[src/rtl/hex_display_scanner.sv]
// Eight-digit hex scanner for a common-anode multiplexed 7-segment display.
// Shadows the input word once per frame so a frame never mixes two values.
module hex_display_scanner #(
   parameter int SCAN_DIV = 100000,
   parameter bit DP_MID   = 1'b1
) (
   input  logic        clk_i,
   input  logic        rst_i,
   input  logic        en_i,
   input  logic [31:0] data_i,
   input  logic        blank_lz_i,
   output logic [7:0]  an_o,
   output logic [6:0]  seg_o,
   output logic        dp_o,
   output logic        frame_o
);

   // state   | meaning
   // ST_OFF  | display dark, prescaler/idx held at 0, waiting for en_i
   // ST_SCAN | cycling through digits 0..7, reloading shadow at end of frame

   localparam int PW = (SCAN_DIV > 1) ? $clog2(SCAN_DIV) : 1;
   localparam logic [PW-1:0] PRESC_MAX = PW'(SCAN_DIV - 1);

   typedef enum logic {ST_OFF, ST_SCAN} state_t;

   state_t        state_q, state_d;
   logic [PW-1:0] presc_q, presc_d;
   logic [2:0]    idx_q, idx_d;
   logic [31:0]   shadow_q, shadow_d;
   logic          lz_q, lz_d;
   logic          frame_q, frame_d;
   logic [7:0]    an_q, an_d;
   logic [6:0]    seg_q, seg_d;
   logic          dp_q, dp_d;

   logic          tick;
   logic          load;
   logic [31:0]   upper;
   logic [3:0]    nib;
   logic          blank;

   function automatic logic [6:0] hex_seg(input logic [3:0] n);
      case (n)
         4'h0: hex_seg = 7'b1000000;
         4'h1: hex_seg = 7'b1111001;
         4'h2: hex_seg = 7'b0100100;
         4'h3: hex_seg = 7'b0110000;
         4'h4: hex_seg = 7'b0011001;
         4'h5: hex_seg = 7'b0010010;
         4'h6: hex_seg = 7'b0000010;
         4'h7: hex_seg = 7'b1111000;
         4'h8: hex_seg = 7'b0000000;
         4'h9: hex_seg = 7'b0010000;
         4'hA: hex_seg = 7'b0001000;
         4'hB: hex_seg = 7'b0000011;
         4'hC: hex_seg = 7'b1000110;
         4'hD: hex_seg = 7'b0100001;
         4'hE: hex_seg = 7'b0000110;
         default: hex_seg = 7'b0001110;
      endcase
   endfunction

   always_ff @(posedge clk_i or negedge rst_i) begin
      if (!rst_i) begin
         state_q  <= ST_OFF;
         presc_q  <= '0;
         idx_q    <= '0;
         shadow_q <= '0;
         lz_q     <= 1'b0;
         frame_q  <= 1'b0;
         an_q     <= 8'hFF;
         seg_q    <= 7'h7F;
         dp_q     <= 1'b1;
      end else begin
         state_q  <= state_d;
         presc_q  <= presc_d;
         idx_q    <= idx_d;
         shadow_q <= shadow_d;
         lz_q     <= lz_d;
         frame_q  <= frame_d;
         an_q     <= an_d;
         seg_q    <= seg_d;
         dp_q     <= dp_d;
      end
   end

   always_comb begin
      state_d  = state_q;
      presc_d  = presc_q;
      idx_d    = idx_q;
      shadow_d = shadow_q;
      lz_d     = lz_q;
      tick     = (presc_q == PRESC_MAX);
      load     = 1'b0;
      if (!en_i) begin
         state_d = ST_OFF;
         presc_d = '0;
         idx_d   = '0;
      end else if (state_q == ST_OFF) begin
         state_d = ST_SCAN;
         presc_d = '0;
         idx_d   = '0;
         load    = 1'b1;
      end else begin
         presc_d = tick ? '0 : presc_q + PW'(1);
         if (tick) begin
            idx_d = idx_q + 3'd1;
            load  = (idx_q == 3'd7);
         end
      end
      if (load) begin
         shadow_d = data_i;
         lz_d     = blank_lz_i;
      end
      frame_d = load;
   end

   // Output decode is registered; a falling en_i darkens the display on the very next edge.
   always_comb begin
      upper = shadow_q >> {idx_q, 2'b00};
      nib   = shadow_q[{idx_q, 2'b00} +: 4];
      blank = lz_q && (idx_q != 3'd0) && (upper == 32'd0);
      an_d  = 8'hFF;
      seg_d = 7'h7F;
      dp_d  = 1'b1;
      if ((state_q == ST_SCAN) && en_i && !blank) begin
         an_d  = ~(8'b1 << idx_q);
         seg_d = hex_seg(nib);
         dp_d  = !(DP_MID && (idx_q == 3'd4));
      end
   end

   assign an_o    = an_q;
   assign seg_o   = seg_q;
   assign dp_o    = dp_q;
   assign frame_o = frame_q;

endmodule

[config.mk]
export PLATFORM = asap7
export DESIGN_NAME = hex_display_scanner
export DESIGN_NICKNAME = d
export VERILOG_FILES = /design/src/rtl/hex_display_scanner.sv
export SDC_FILE = /design/constraint.sdc
export NUM_CORES = 1
export LEC_CHECK = 0
export ABC_AREA = 1
export BUFFER_PORTS_ARGS = -buffer_cell BUFx2_ASAP7_75t_R
export CAP_MARGIN = 30
export CORE_MARGIN = 1
export CORE_UTILIZATION = 45
export CORNER = WC
export DETAILED_ROUTE_END_ITERATION = 8
export PLACE_DENSITY = 0.72
export SETUP_SLACK_MARGIN = 2.0
export SYNTH_ARGS = -nofsm -noshare
export SYNTH_HDL_FRONTEND = slang
export SYNTH_SLANG_ARGS = --single-unit
[constraint.sdc]
# times in ps, capacitances in fF
create_clock -name clk_i -period 601 [get_ports clk_i]
set_input_delay 120.2 -clock clk_i [delete_from_list [all_inputs] [get_ports clk_i]]
set_output_delay 120.2 -clock clk_i [all_outputs]
set_load 3 [all_outputs]
==> metrics.yaml, run 1 <==
status:
  status: "finished, final reports clean"
placement:
  place.gp.congestion: 0.564
  port_buffers: 52
  hpwl_um: 842
global_routing:
  gr-usage-all-layers_pct: 7.32
  grt_pass1_vias: 4016
  grt_max_degree: 47
  globalRouteOverflowTotal: 0
  grt_pass1_wl_um: 1830
cells_and_area:
  nets: 626
  area_growth_pct: 15.0
  fillers: 749
  seqCellArea_um2: 26.5
  multi_input_area_um2: 32.7
  final_core_util_pct: 53.3
  drive_above_1_share_pct: 20.5
  n_antenna_cell: 0
clocking:
  cts_buffers: 9
  root_buffer: "BUFx4"
  cts_tree: "built"
  cts_sinks: 70
  cts-htree-levels: 3
  clkTransAtPathRegs_ps: 36
  clock_latency_ps: 94
  cts_buffer_depth: 2
floorplan:
  die_x_um: 13.9
  top_level_ports: 53
  fp.dieH_um: 13.9
  coreArea_um2: 138
  die-area_um2: 194
  start_util_pct: 46.3
  rows: 43
sta:
  fin_crit_sh_pct: 96.0
  final.min_clock_period_ps: 577
  finalMaxSlewViolations: 0
  finalHoldViolCount: 0
  setup_violations: 0
  fmax_ghz: 1.73
  finClkSkew_ps: 6.91
  rsz0062_at_grt: "no"
  holdWs_ps: 29.8
  tightestPinTransition_ps: 236
  slew_headroom_pct: 26.3
critical_path:
  required_ps: 660
  reg2reg_depth: 8
  crit_fanout: 46
  path_cells: "INVx2 -> NAND2x1 -> NOR2x1 -> AO31x2 -> NAND2x1 -> BUFx6f -> NOR2x1 -> AOI21x1"
  critPathSlowestCell: "DFFASRHQNx1"
  cp-end-kind: "flop"
  worstSetupPathType: "flop to flop"
  arrival_ps: 636
  start_kind: "flop"
  slowest_delay_ps: 134
power_and_ir_drop:
  p_leak_nw: 658
  peakVddDrop_mv: 1.36
  power_density_nw_per_um2: 3370
routing:
  dr.pass1.iters: 4
  drtIter0Drc: 62
  m4_length_um: 68
  drt-m2-wl_um: 406
  dr_total_vias: 4121
  ant_nets: 0
  routed_wl_um: 1070
  drc: 0
  vias_per_cell: 6.06
  routedWlPerCell_um: 1.57
  m3_length_um: 555
yosys:
  ys_seq_area_share_pct: 41.5
  synth-seq-cells: 70
  syn_avg_cell_area_um2: 0.137
  yosysMostFrequentCell: "NOR2x1"
  synth_commonest_cells: "86 x NOR2x1, 70 x DFFASRHQNx1, 65 x NAND2x1"
  ys_warn_count: 1
  synth_top_area_cell: "DFFASRHQNx1"
  async_flop_share_pct: 100
  synth_area_um2: 63.9
  yosys.area.top_type_share_pct: 41.5
  synthCells: 465
  ys_types: 28
  yosys_most_used_dff: "DFFASRHQNx1"
  synthTopCellsByArea: "DFFASRHQNx1 42%, NOR2x1 12%, AOI21x1 9.9%"
hold_path:
  hold_path_class: "primary input to flop"
  whs_path_depth: 1
flow_run:
  max_cap_viol_count: 0
## cell type report
class                   instances  share of cell area [%]
flip-flops and latches         70                    36.1
multi-input cells             325                    44.5
tie cells                      70                    4.17
well taps                      86                    3.41
clock buffers                  10                    1.53
clock inverters                 5                   0.555
inverters                      49                    3.04
repair buffers                 65                    6.74
## power by group
part           switching, mW  total (mW)  internal [mW]  leakage, nW
registers            0.00889       0.104         0.0951          175
logic                 0.0464      0.0745         0.0277          458
clock network         0.0394      0.0690         0.0296         25.5
## state kept, by name, summed over array words and instances (netlist names)
| register | flops |
|---|---|
| frame_o | 1 |
| state_q | 1 |
| seg_o | 7 |
| an_o | 8 |
| idx_q | 3 |
| presc_q | 17 |
| shadow_q | 32 |
| lz_q | 1 |
## repair_timing
action                     4_1_cts  5_1_grt
setup buffers                    0        2
resized for setup                1        0
gates cloned                     0        0
setup endpoints to repair        2        2
pin swaps                        0        0
hold buffers                     0        0
## path summary, 6_finish.rpt
kind                                     end          from  slack [ps]
worst max-delay path            shadow_q[13]      idx_q[1]          24
worst min-delay path                 state_q          en_i          30
worst max register to register  shadow_q[13]      idx_q[1]          24
worst min register to register  shadow_q[15]  shadow_q[15]          84
max in group asynchronous       shadow_q[14]         rst_i         368
min in group asynchronous         presc_q[7]         rst_i          58
## kinds of logic after synthesis
kind of cell / synth area share, %
simple gates: 32.4
compound gates: 18.8
other cells: 0.0684
buf+inv: 7.28
flops: 41.5
## cells in the final DEF, fill, tap and decap left out, types with 2 or more instances in the layout
master,count
TIEHIx1,70
INVx2,2
BUFx3,5
OA21x2,9
AO21x1,13
OR2x2,4
AND2x2,11
AND4x1,3
INVx3,3
BUFx6f,2
NAND3x1,5
NAND2x2,14
DFFASRHQNx1,70
INVx1,46
AND3x1,25
BUFx4,9
INVx5,2
OAI21x1,23
NOR2x1,86
NOR3x1,3
BUFx2,58
OAI22x1,3
NAND2x1,65
OR3x1,4
AOI21x1,54
## critical path, delay by kind of cell (launching register included)
kind / cells / cell delay [ps]
and+or+nand+nor: 4 / 170
AOI/OAI and AO/OA: 2 / 63
buffers and inverters: 2 / 145
DFF: 1 / 134
## per-layer routing
layer | global-route usage [%] | vias up | part of all wire, %
M1 | - | 1661 | -
M2 | 15.7 | 2286 | 38
M3 | 14.7 | 129 | 52
M4 | 2.75 | 45 | 6.4
M5 | 2.70 | 0 | 3.6
M6 | 0 | 0 | 0
M7 | 0 | - | 0
## per-stage QoR
stage | cells | cell area [um2] | TNS [ps] | power (mW) | setup WS (ps)
finish | 680 | 73.5 | 0 | 0.248 | 24.2
global placement | 663 | 71.8 | 0 | 0.180 | 13.0
global route | 680 | 73.5 | 0 | 0.258 | 3.36
detailed placement | 663 | 71.8 | -4.15 | 0.181 | -3.03
CTS | 678 | 73.3 | 0 | 0.249 | 27.4
floorplan | 534 | 66.9 | 0 | 0.170 | 86.9
No activity file was read; power rests on OpenSTA's default activity.
==> run 2, diff against run 1 <==
==> constraint.sdc (replaced) <==
# times in ps, capacitances in fF
create_clock -name clk_i -period 601 [get_ports clk_i]
set_input_delay 60.1 -clock clk_i [delete_from_list [all_inputs] [get_ports clk_i]]
set_output_delay 60.1 -clock clk_i [all_outputs]
set_load 3 [all_outputs]
==> run 2 against run 1 <==
Global-route usage increased by 0.079 points. Register-to-register slack about the same. Highest routed layer unchanged. Via count increased by 3.2%. Sequential cell count is the same. Critical path depth up 2. Critical path type unchanged. Total power rose by 0.91%. Count of clock-buffer cells in the layout unchanged. First-iteration DRC count is 3.2% higher. Clock skew barely moved. Largest cell class unchanged.
==> metrics.yaml, run 2 (synthesis gave the netlist of run 1 again) <==
routing:
  vias_per_cell: 5.96  # was 6.06
  dr_total_vias: 4253  # was 4121
  dr.pass1.iters: 4  # unchanged
  drc: 0  # unchanged
  routed_wl_um: 1080  # was 1070 um
  routedWlPerCell_um: 1.52  # was 1.57 um
  ant_nets: 0  # unchanged
  drtIter0Drc: 64  # was 62
clocking:
  cts_buffers: 9  # unchanged
  cts_setup_buffers: 0  # unchanged
  cts_tree: "built"  # unchanged
  cts_buffer_depth: 2  # unchanged
  clock_latency_ps: 93  # was 94 ps
  root_buffer: "BUFx4"  # unchanged
  cts_sinks: 70  # unchanged
  clkTransAtPathRegs_ps: 35  # was 36 ps
  cts-htree-levels: 3  # unchanged
floorplan:
  rows: 43  # unchanged
  top_level_ports: 53  # unchanged
  die-area_um2: 194  # unchanged
  fp.dieH_um: 13.9  # unchanged
  die_x_um: 13.9  # unchanged
  coreArea_um2: 138  # unchanged
  start_util_pct: 46.3  # unchanged
sta:
  fmax_ghz: 1.74  # was 1.73 GHz
  tightestPinTransition_ps: 236  # about the same
  final.min_clock_period_ps: 575  # was 577 ps
  finalMaxSlewViolations: 0  # unchanged
  fin_tns_setup_ps: 0  # unchanged
  finClkSkew_ps: 6.93  # was 6.91 ps
  setup_violations: 0  # unchanged
  slew_headroom_pct: 26.3  # about the same
  holdWs_ps: 17.5  # was 29.8 ps
  finalHoldViolCount: 0  # unchanged
  fin_crit_sh_pct: 95.7  # was 96.0%
  rsz0062_at_grt: "no"  # unchanged
critical_path:
  path_cells: "BUFx3 -> NOR2x1 -> OAI21x1 -> AOI21x1 -> NOR2x1 -> BUFx2 -> AOI21x1 -> OAI21x1 -> NAND2x1 -> NAND2x2"  # was INVx2 -> NAND2x1 -> NOR2x1 -> AO31x2 -> NAND2x1 -> BUFx6f -> NOR2x1 -> AOI21x1
  required_ps: 664  # was 660 ps
  critPathSlowestCell: "DFFASRHQNx1"  # unchanged
  start_kind: "flop"  # unchanged
  critPathBufInv: 2  # unchanged
  arrival_ps: 638  # was 636 ps
  crit_fanout: 17  # was 46
  critPathTopFamily: "buffers and inverters"  # was simple AND/OR/NAND/NOR gates
  worstSetupPathType: "flop to flop"  # unchanged
  slowest_delay_ps: 135  # was 134 ps
  cp-end-kind: "flop"  # unchanged
  rrSetupSlack_ps: 26  # was 24 ps
power_and_ir_drop:
  seq_power_share_pct: 41.8  # was 42.0%
  p_int_mw: 0.154  # was 0.152 mW
  power.share.clock_pct: 27.5  # was 27.9%
  finalPower_mw: 0.250  # was 0.248 mW
  swShare_pct: 37.9  # was 38.2%
  power_density_nw_per_um2: 3290  # was 3370 nW/um2
  p_leak_nw: 689  # was 658 nW
  power_frac_comb_pct: 30.7  # was 30.1%
  peakVddDrop_mv: 1.32  # was 1.36 mV
  p_sw_mw: 0.0948  # was 0.0947 mW
placement:
  post_dp_cell_area_um2: 71.8  # about the same
  place.gp.congestion: 0.564  # about the same
  hpwl_um: 834  # was 842 um
  port_buffers: 52  # unchanged
global_routing:
  globalRouteOverflowTotal: 0  # unchanged
  grt_pass1_vias: 4163  # was 4016
  gr-usage-all-layers_pct: 7.40  # was 7.32%
  grt_max_degree: 47  # unchanged
  grt_pass1_wl_um: 1860  # was 1830 um
cells_and_area:
  final_common_cell: "BUFx2"  # was NOR2x1
  nets: 660  # was 626
  mostFrequentLayoutCells: "94 x BUFx2, 86 x NOR2x1, 70 x DFFASRHQNx1, 70 x TIEHIx1, 65 x NAND2x1"  # was 86 x NOR2x1, 70 x DFFASRHQNx1, 70 x TIEHIx1
  drive_above_1_share_pct: 24.8  # was 20.5%
  n_antenna_cell: 0  # unchanged
  top_register: "shadow_q"  # unchanged
  largest_reg_flops: 32  # unchanged
  fin_area_um2: 76.0  # was 73.5 um2
  area_growth_pct: 18.9  # was 15.0%
flow_run:
  max_cap_viol_count: 0  # unchanged
status:
  status: "finished, final reports clean"  # unchanged
hold_path:
  hold_path_class: "primary input to flop"  # unchanged
==> run 2: worst paths after layout <==
check / start / endpoint / cells after the start
max: idx_q[0] / seg_o[0] / 10
min: data_i[22] / shadow_q[22] / 4
max reg2reg: idx_q[0] / seg_o[0] / 10
min reg2reg: shadow_q[15] / shadow_q[15] / 1
max in group asynchronous: rst_i / shadow_q[14] / 3
min in group asynchronous: rst_i / presc_q[8] / 2
==> run 2: final cells by class <==
| class | count | area, um2 |
|---|---|---|
| Clock buffer | 10 | 1.12 |
| Clock inverter | 5 | 0.408 |
| Fill cell | 762 | 62.0 |
| Inverter | 49 | 2.25 |
| Multi-Input combinational cell | 325 | 32.7 |
| Sequential cell | 70 | 26.5 |
| Tap cell | 86 | 2.51 |
| Tie cell | 70 | 3.06 |
| Timing Repair Buffer | 99 | 7.41 |
==> run 2: per-layer routing <==
metal / GRT usage, % / wire length, um / vias to the layer above
M1: - / - / 1729
M2: 16.2 / 415 / 2321
M3: 14.9 / 553 / 165
M4: 2.07 / 68 / 38
M5: 3.13 / 44 / 0
M6: 0 / 0 / 0
M7: 0 / 0 / -
==> run 2: repair_timing <==
action,4_1_cts,5_1_grt
hold buffers,35,1
setup endpoints to repair,2,4
resized for setup,1,1
endpoints found under the hold margin,38,1
==> run 2: stage by stage <==
step	worst slack [ps]	instances	util, %
detailed placement	1.61	663	52.0
CTS	29.9	713	55.0
global placement	13.0	663	52.0
floorplan	86.9	534	-
finish	25.6	714	55.1
global route	2.62	714	55.1
==> run 2: worst reg2reg max path: cells and delay by family, from the launching register on <==
kind | cells | stage delay (ps)
AO/OA/AOI/OAI | 4 | 122
flip-flops | 1 | 135
buffers and inverters | 2 | 151
AND/OR/NAND/NOR | 4 | 136
==> run 2: power by group through the flow <==
stage / Sequential (mW) / Combinational, mW / Clock, mW
2_1_floorplan: 0.105 / 0.0642 / 0
3_3_place_gp: 0.107 / 0.0733 / 0
3_5_place_dp: 0.107 / 0.0741 / 0
4_1_cts: 0.105 / 0.0771 / 0.0704
5_1_grt: 0.105 / 0.0815 / 0.0744
6_report: 0.104 / 0.0768 / 0.0687
==> run 3, diff against run 2 <==
--- a/config.mk
+++ b/config.mk
@@ -11,8 +11,10 @@
 export CORE_MARGIN = 1
 export CORE_UTILIZATION = 45
 export CORNER = WC
+export CTS_BUF_LIST = BUFx8_ASAP7_75t_R
 export DETAILED_ROUTE_END_ITERATION = 8
 export PLACE_DENSITY = 0.72
+export RECOVER_POWER = 50
 export SETUP_SLACK_MARGIN = 2.0
 export SYNTH_ARGS = -nofsm -noshare
 export SYNTH_HDL_FRONTEND = slang
==> run 3 against run 2 <==
Combinational power shrank 3.9%. Die area unchanged. Largest power group unchanged. Highest routed layer unchanged. The flow now finishes with violations (max-slew violations). Critical path type unchanged. Critical endpoint unchanged. Clock power is 23% higher. Register-to-register slack gained 5 ps. Setup slack gained 4.7 ps. Core utilization shrank 1.5 points.
==> metrics.yaml, run 3 (synthesis gave the netlist of run 1 again) <==
placement:
  port_buffers: 52  # unchanged
  place_ws_ps: 1.61  # unchanged
  hpwl_um: 834  # unchanged
  place.gp.congestion: 0.564  # unchanged
  post_dp_cell_area_um2: 71.8  # unchanged
cells_and_area:
  largest_reg_flops: 32  # unchanged
  final_core_util_pct: 53.6  # was 55.1%
  seqCellArea_um2: 26.5  # unchanged
  fillers: 757  # was 762
  multi_input_area_um2: 32.7  # unchanged
  nets: 625  # was 660
  mostFrequentLayoutCells: "86 x NOR2x1, 70 x DFFASRHQNx1, 70 x TIEHIx1"  # was 94 x BUFx2, 86 x NOR2x1, 70 x DFFASRHQNx1, 70 x TIEHIx1, 65 x NAND2x1
  area_growth_pct: 15.6  # was 18.9%
  final_common_cell: "NOR2x1"  # was BUFx2
  n_antenna_cell: 0  # unchanged
  fin_area_um2: 73.9  # was 76.0 um2
  drive_above_1_share_pct: 20.4  # was 24.8%
  top_register: "shadow_q"  # unchanged
power_and_ir_drop:
  peakVddDrop_mv: 1.54  # was 1.32 mV
  swShare_pct: 36.6  # was 37.9%
  p_leak_nw: 666  # was 689 nW
  power_frac_comb_pct: 28.0  # was 30.7%
  p_int_mw: 0.166  # was 0.154 mW
  seq_power_share_pct: 39.9  # was 41.8%
  p_sw_mw: 0.0964  # was 0.0948 mW
  power_density_nw_per_um2: 3560  # was 3290 nW/um2
  power.share.clock_pct: 32.1  # was 27.5%
clocking:
  cts_setup_buffers: 0  # unchanged
  clkTransAtPathRegs_ps: 24  # was 35 ps
  cts_sinks: 70  # unchanged
  cts_tree: "built"  # unchanged
  root_buffer: "BUFx8"  # was BUFx4
  cts_buffer_depth: 2  # unchanged
  cts-htree-levels: 3  # unchanged
  clock_latency_ps: 78  # was 93 ps
  cts_buffers: 9  # unchanged
floorplan:
  die_x_um: 13.9  # unchanged
  die-area_um2: 194  # unchanged
  start_util_pct: 46.3  # unchanged
  coreArea_um2: 138  # unchanged
  rows: 43  # unchanged
  fp.dieH_um: 13.9  # unchanged
  top_level_ports: 53  # unchanged
sta:
  finClkSkew_ps: 4.47  # was 6.93 ps
  setup_violations: 0  # unchanged
  rsz0062_at_grt: "no"  # unchanged
  fmax_ghz: 1.75  # was 1.74 GHz
  finalMaxSlewViolations: 46  # was 0
  final.min_clock_period_ps: 571  # was 575 ps
  slew_headroom_pct: -7.65  # was 26.3%
  fin_tns_setup_ps: 0  # unchanged
  tightestPinTransition_ps: 344  # was 236 ps
  holdWs_ps: 10.4  # was 17.5 ps
  finalHoldViolCount: 0  # unchanged
  fin_crit_sh_pct: 95.0  # was 95.7%
  fin_ws_ps: 30.3  # was 25.6 ps
critical_path:
  crit_fanout: 17  # unchanged
  rrSetupSlack_ps: 30  # was 26 ps
  start_kind: "flop"  # unchanged
  arrival_ps: 617  # was 638 ps
  required_ps: 648  # was 664 ps
  cp-end-kind: "flop"  # unchanged
  worstSetupPathType: "flop to flop"  # unchanged
flow_run:
  max_cap_viol_count: 0  # unchanged
routing:
  drc: 0  # unchanged
  ant_nets: 0  # unchanged
  dr.pass1.iters: 4  # unchanged
  drtIter0Drc: 55  # was 64
  routedWlPerCell_um: 1.59  # was 1.52 um
  dr_total_vias: 4172  # was 4253
  vias_per_cell: 6.14  # was 5.96
  routed_wl_um: 1080  # about the same
global_routing:
  grt_pass1_vias: 4023  # was 4163
  globalRouteOverflowTotal: 0  # unchanged
  grt_pass1_wl_um: 1820  # was 1860 um
  grt_max_degree: 47  # unchanged
  gr-usage-all-layers_pct: 7.29  # was 7.40%
status:
  violations: "max-slew violations"
  status: "finished with violations"  # was finished, final reports clean
hold_path:
  hold_path_class: "primary input to flop"  # unchanged
-- run 3: final timing paths --
kind,startpoint,endpoint,cells past startpoint
setup / recovery,idx_q[0],seg_o[0],10
hold / removal,data_i[24],shadow_q[24],3
setup reg to reg,idx_q[0],seg_o[0],10
hold reg to reg,shadow_q[15],shadow_q[15],1
max in group asynchronous,rst_i,shadow_q[14],2
min in group asynchronous,rst_i,presc_q[8],1
-- run 3: cell type report --
cell class              count  area share, %
clock buffers               9           2.13
tie cells                  70           4.14
repair buffers             64           6.55
multi-input cells         325           44.2
inverters                  49           3.02
well taps                  86           3.39
clock inverters             6          0.631
flip-flops and latches     70           35.9
-- run 3: routing by layer --
metal	wire (um)	global-route usage [%]
M5	41	2.72
M4	78	2.67
M7	0	0
M3	549	14.4
M2	408	16.0
M6	0	0
-- run 3: power by group through the flow --
stage | logic (mW) | registers (mW) | clock network, mW
6_report | 0.0738 | 0.105 | 0.0845
3_5_place_dp | 0.0741 | 0.107 | 0
3_3_place_gp | 0.0733 | 0.107 | 0
5_1_grt | 0.0784 | 0.106 | 0.0901
4_1_cts | 0.0742 | 0.105 | 0.0856
2_1_floorplan | 0.0642 | 0.105 | 0
-- run 3: stage by stage --
step | total power [mW] | std cells
2_1_floorplan | 0.170 | 534
3_3_place_gp | 0.180 | 663
3_5_place_dp | 0.181 | 663
4_1_cts | 0.265 | 679
5_1_grt | 0.274 | 679
6_report | 0.263 | 679
-- run 3: worst max-delay path, stage by stage (launching register included) --
cell and delay (ps):
DFFASRHQNx1 130, BUFx3 88, NOR2x1 46, OAI21x1 37, AOI21x1 24, NOR2x1 43, BUFx2 62, AOI21x1 33
OAI21x1 26, NAND2x1 22, NAND2x2 19
-- run 3: what timing repair did --
action,in CTS,in global routing
endpoints found under the setup margin,2,0
gates resized for setup,1,0
endpoints found under the hold margin,1,0
hold buffers,1,0
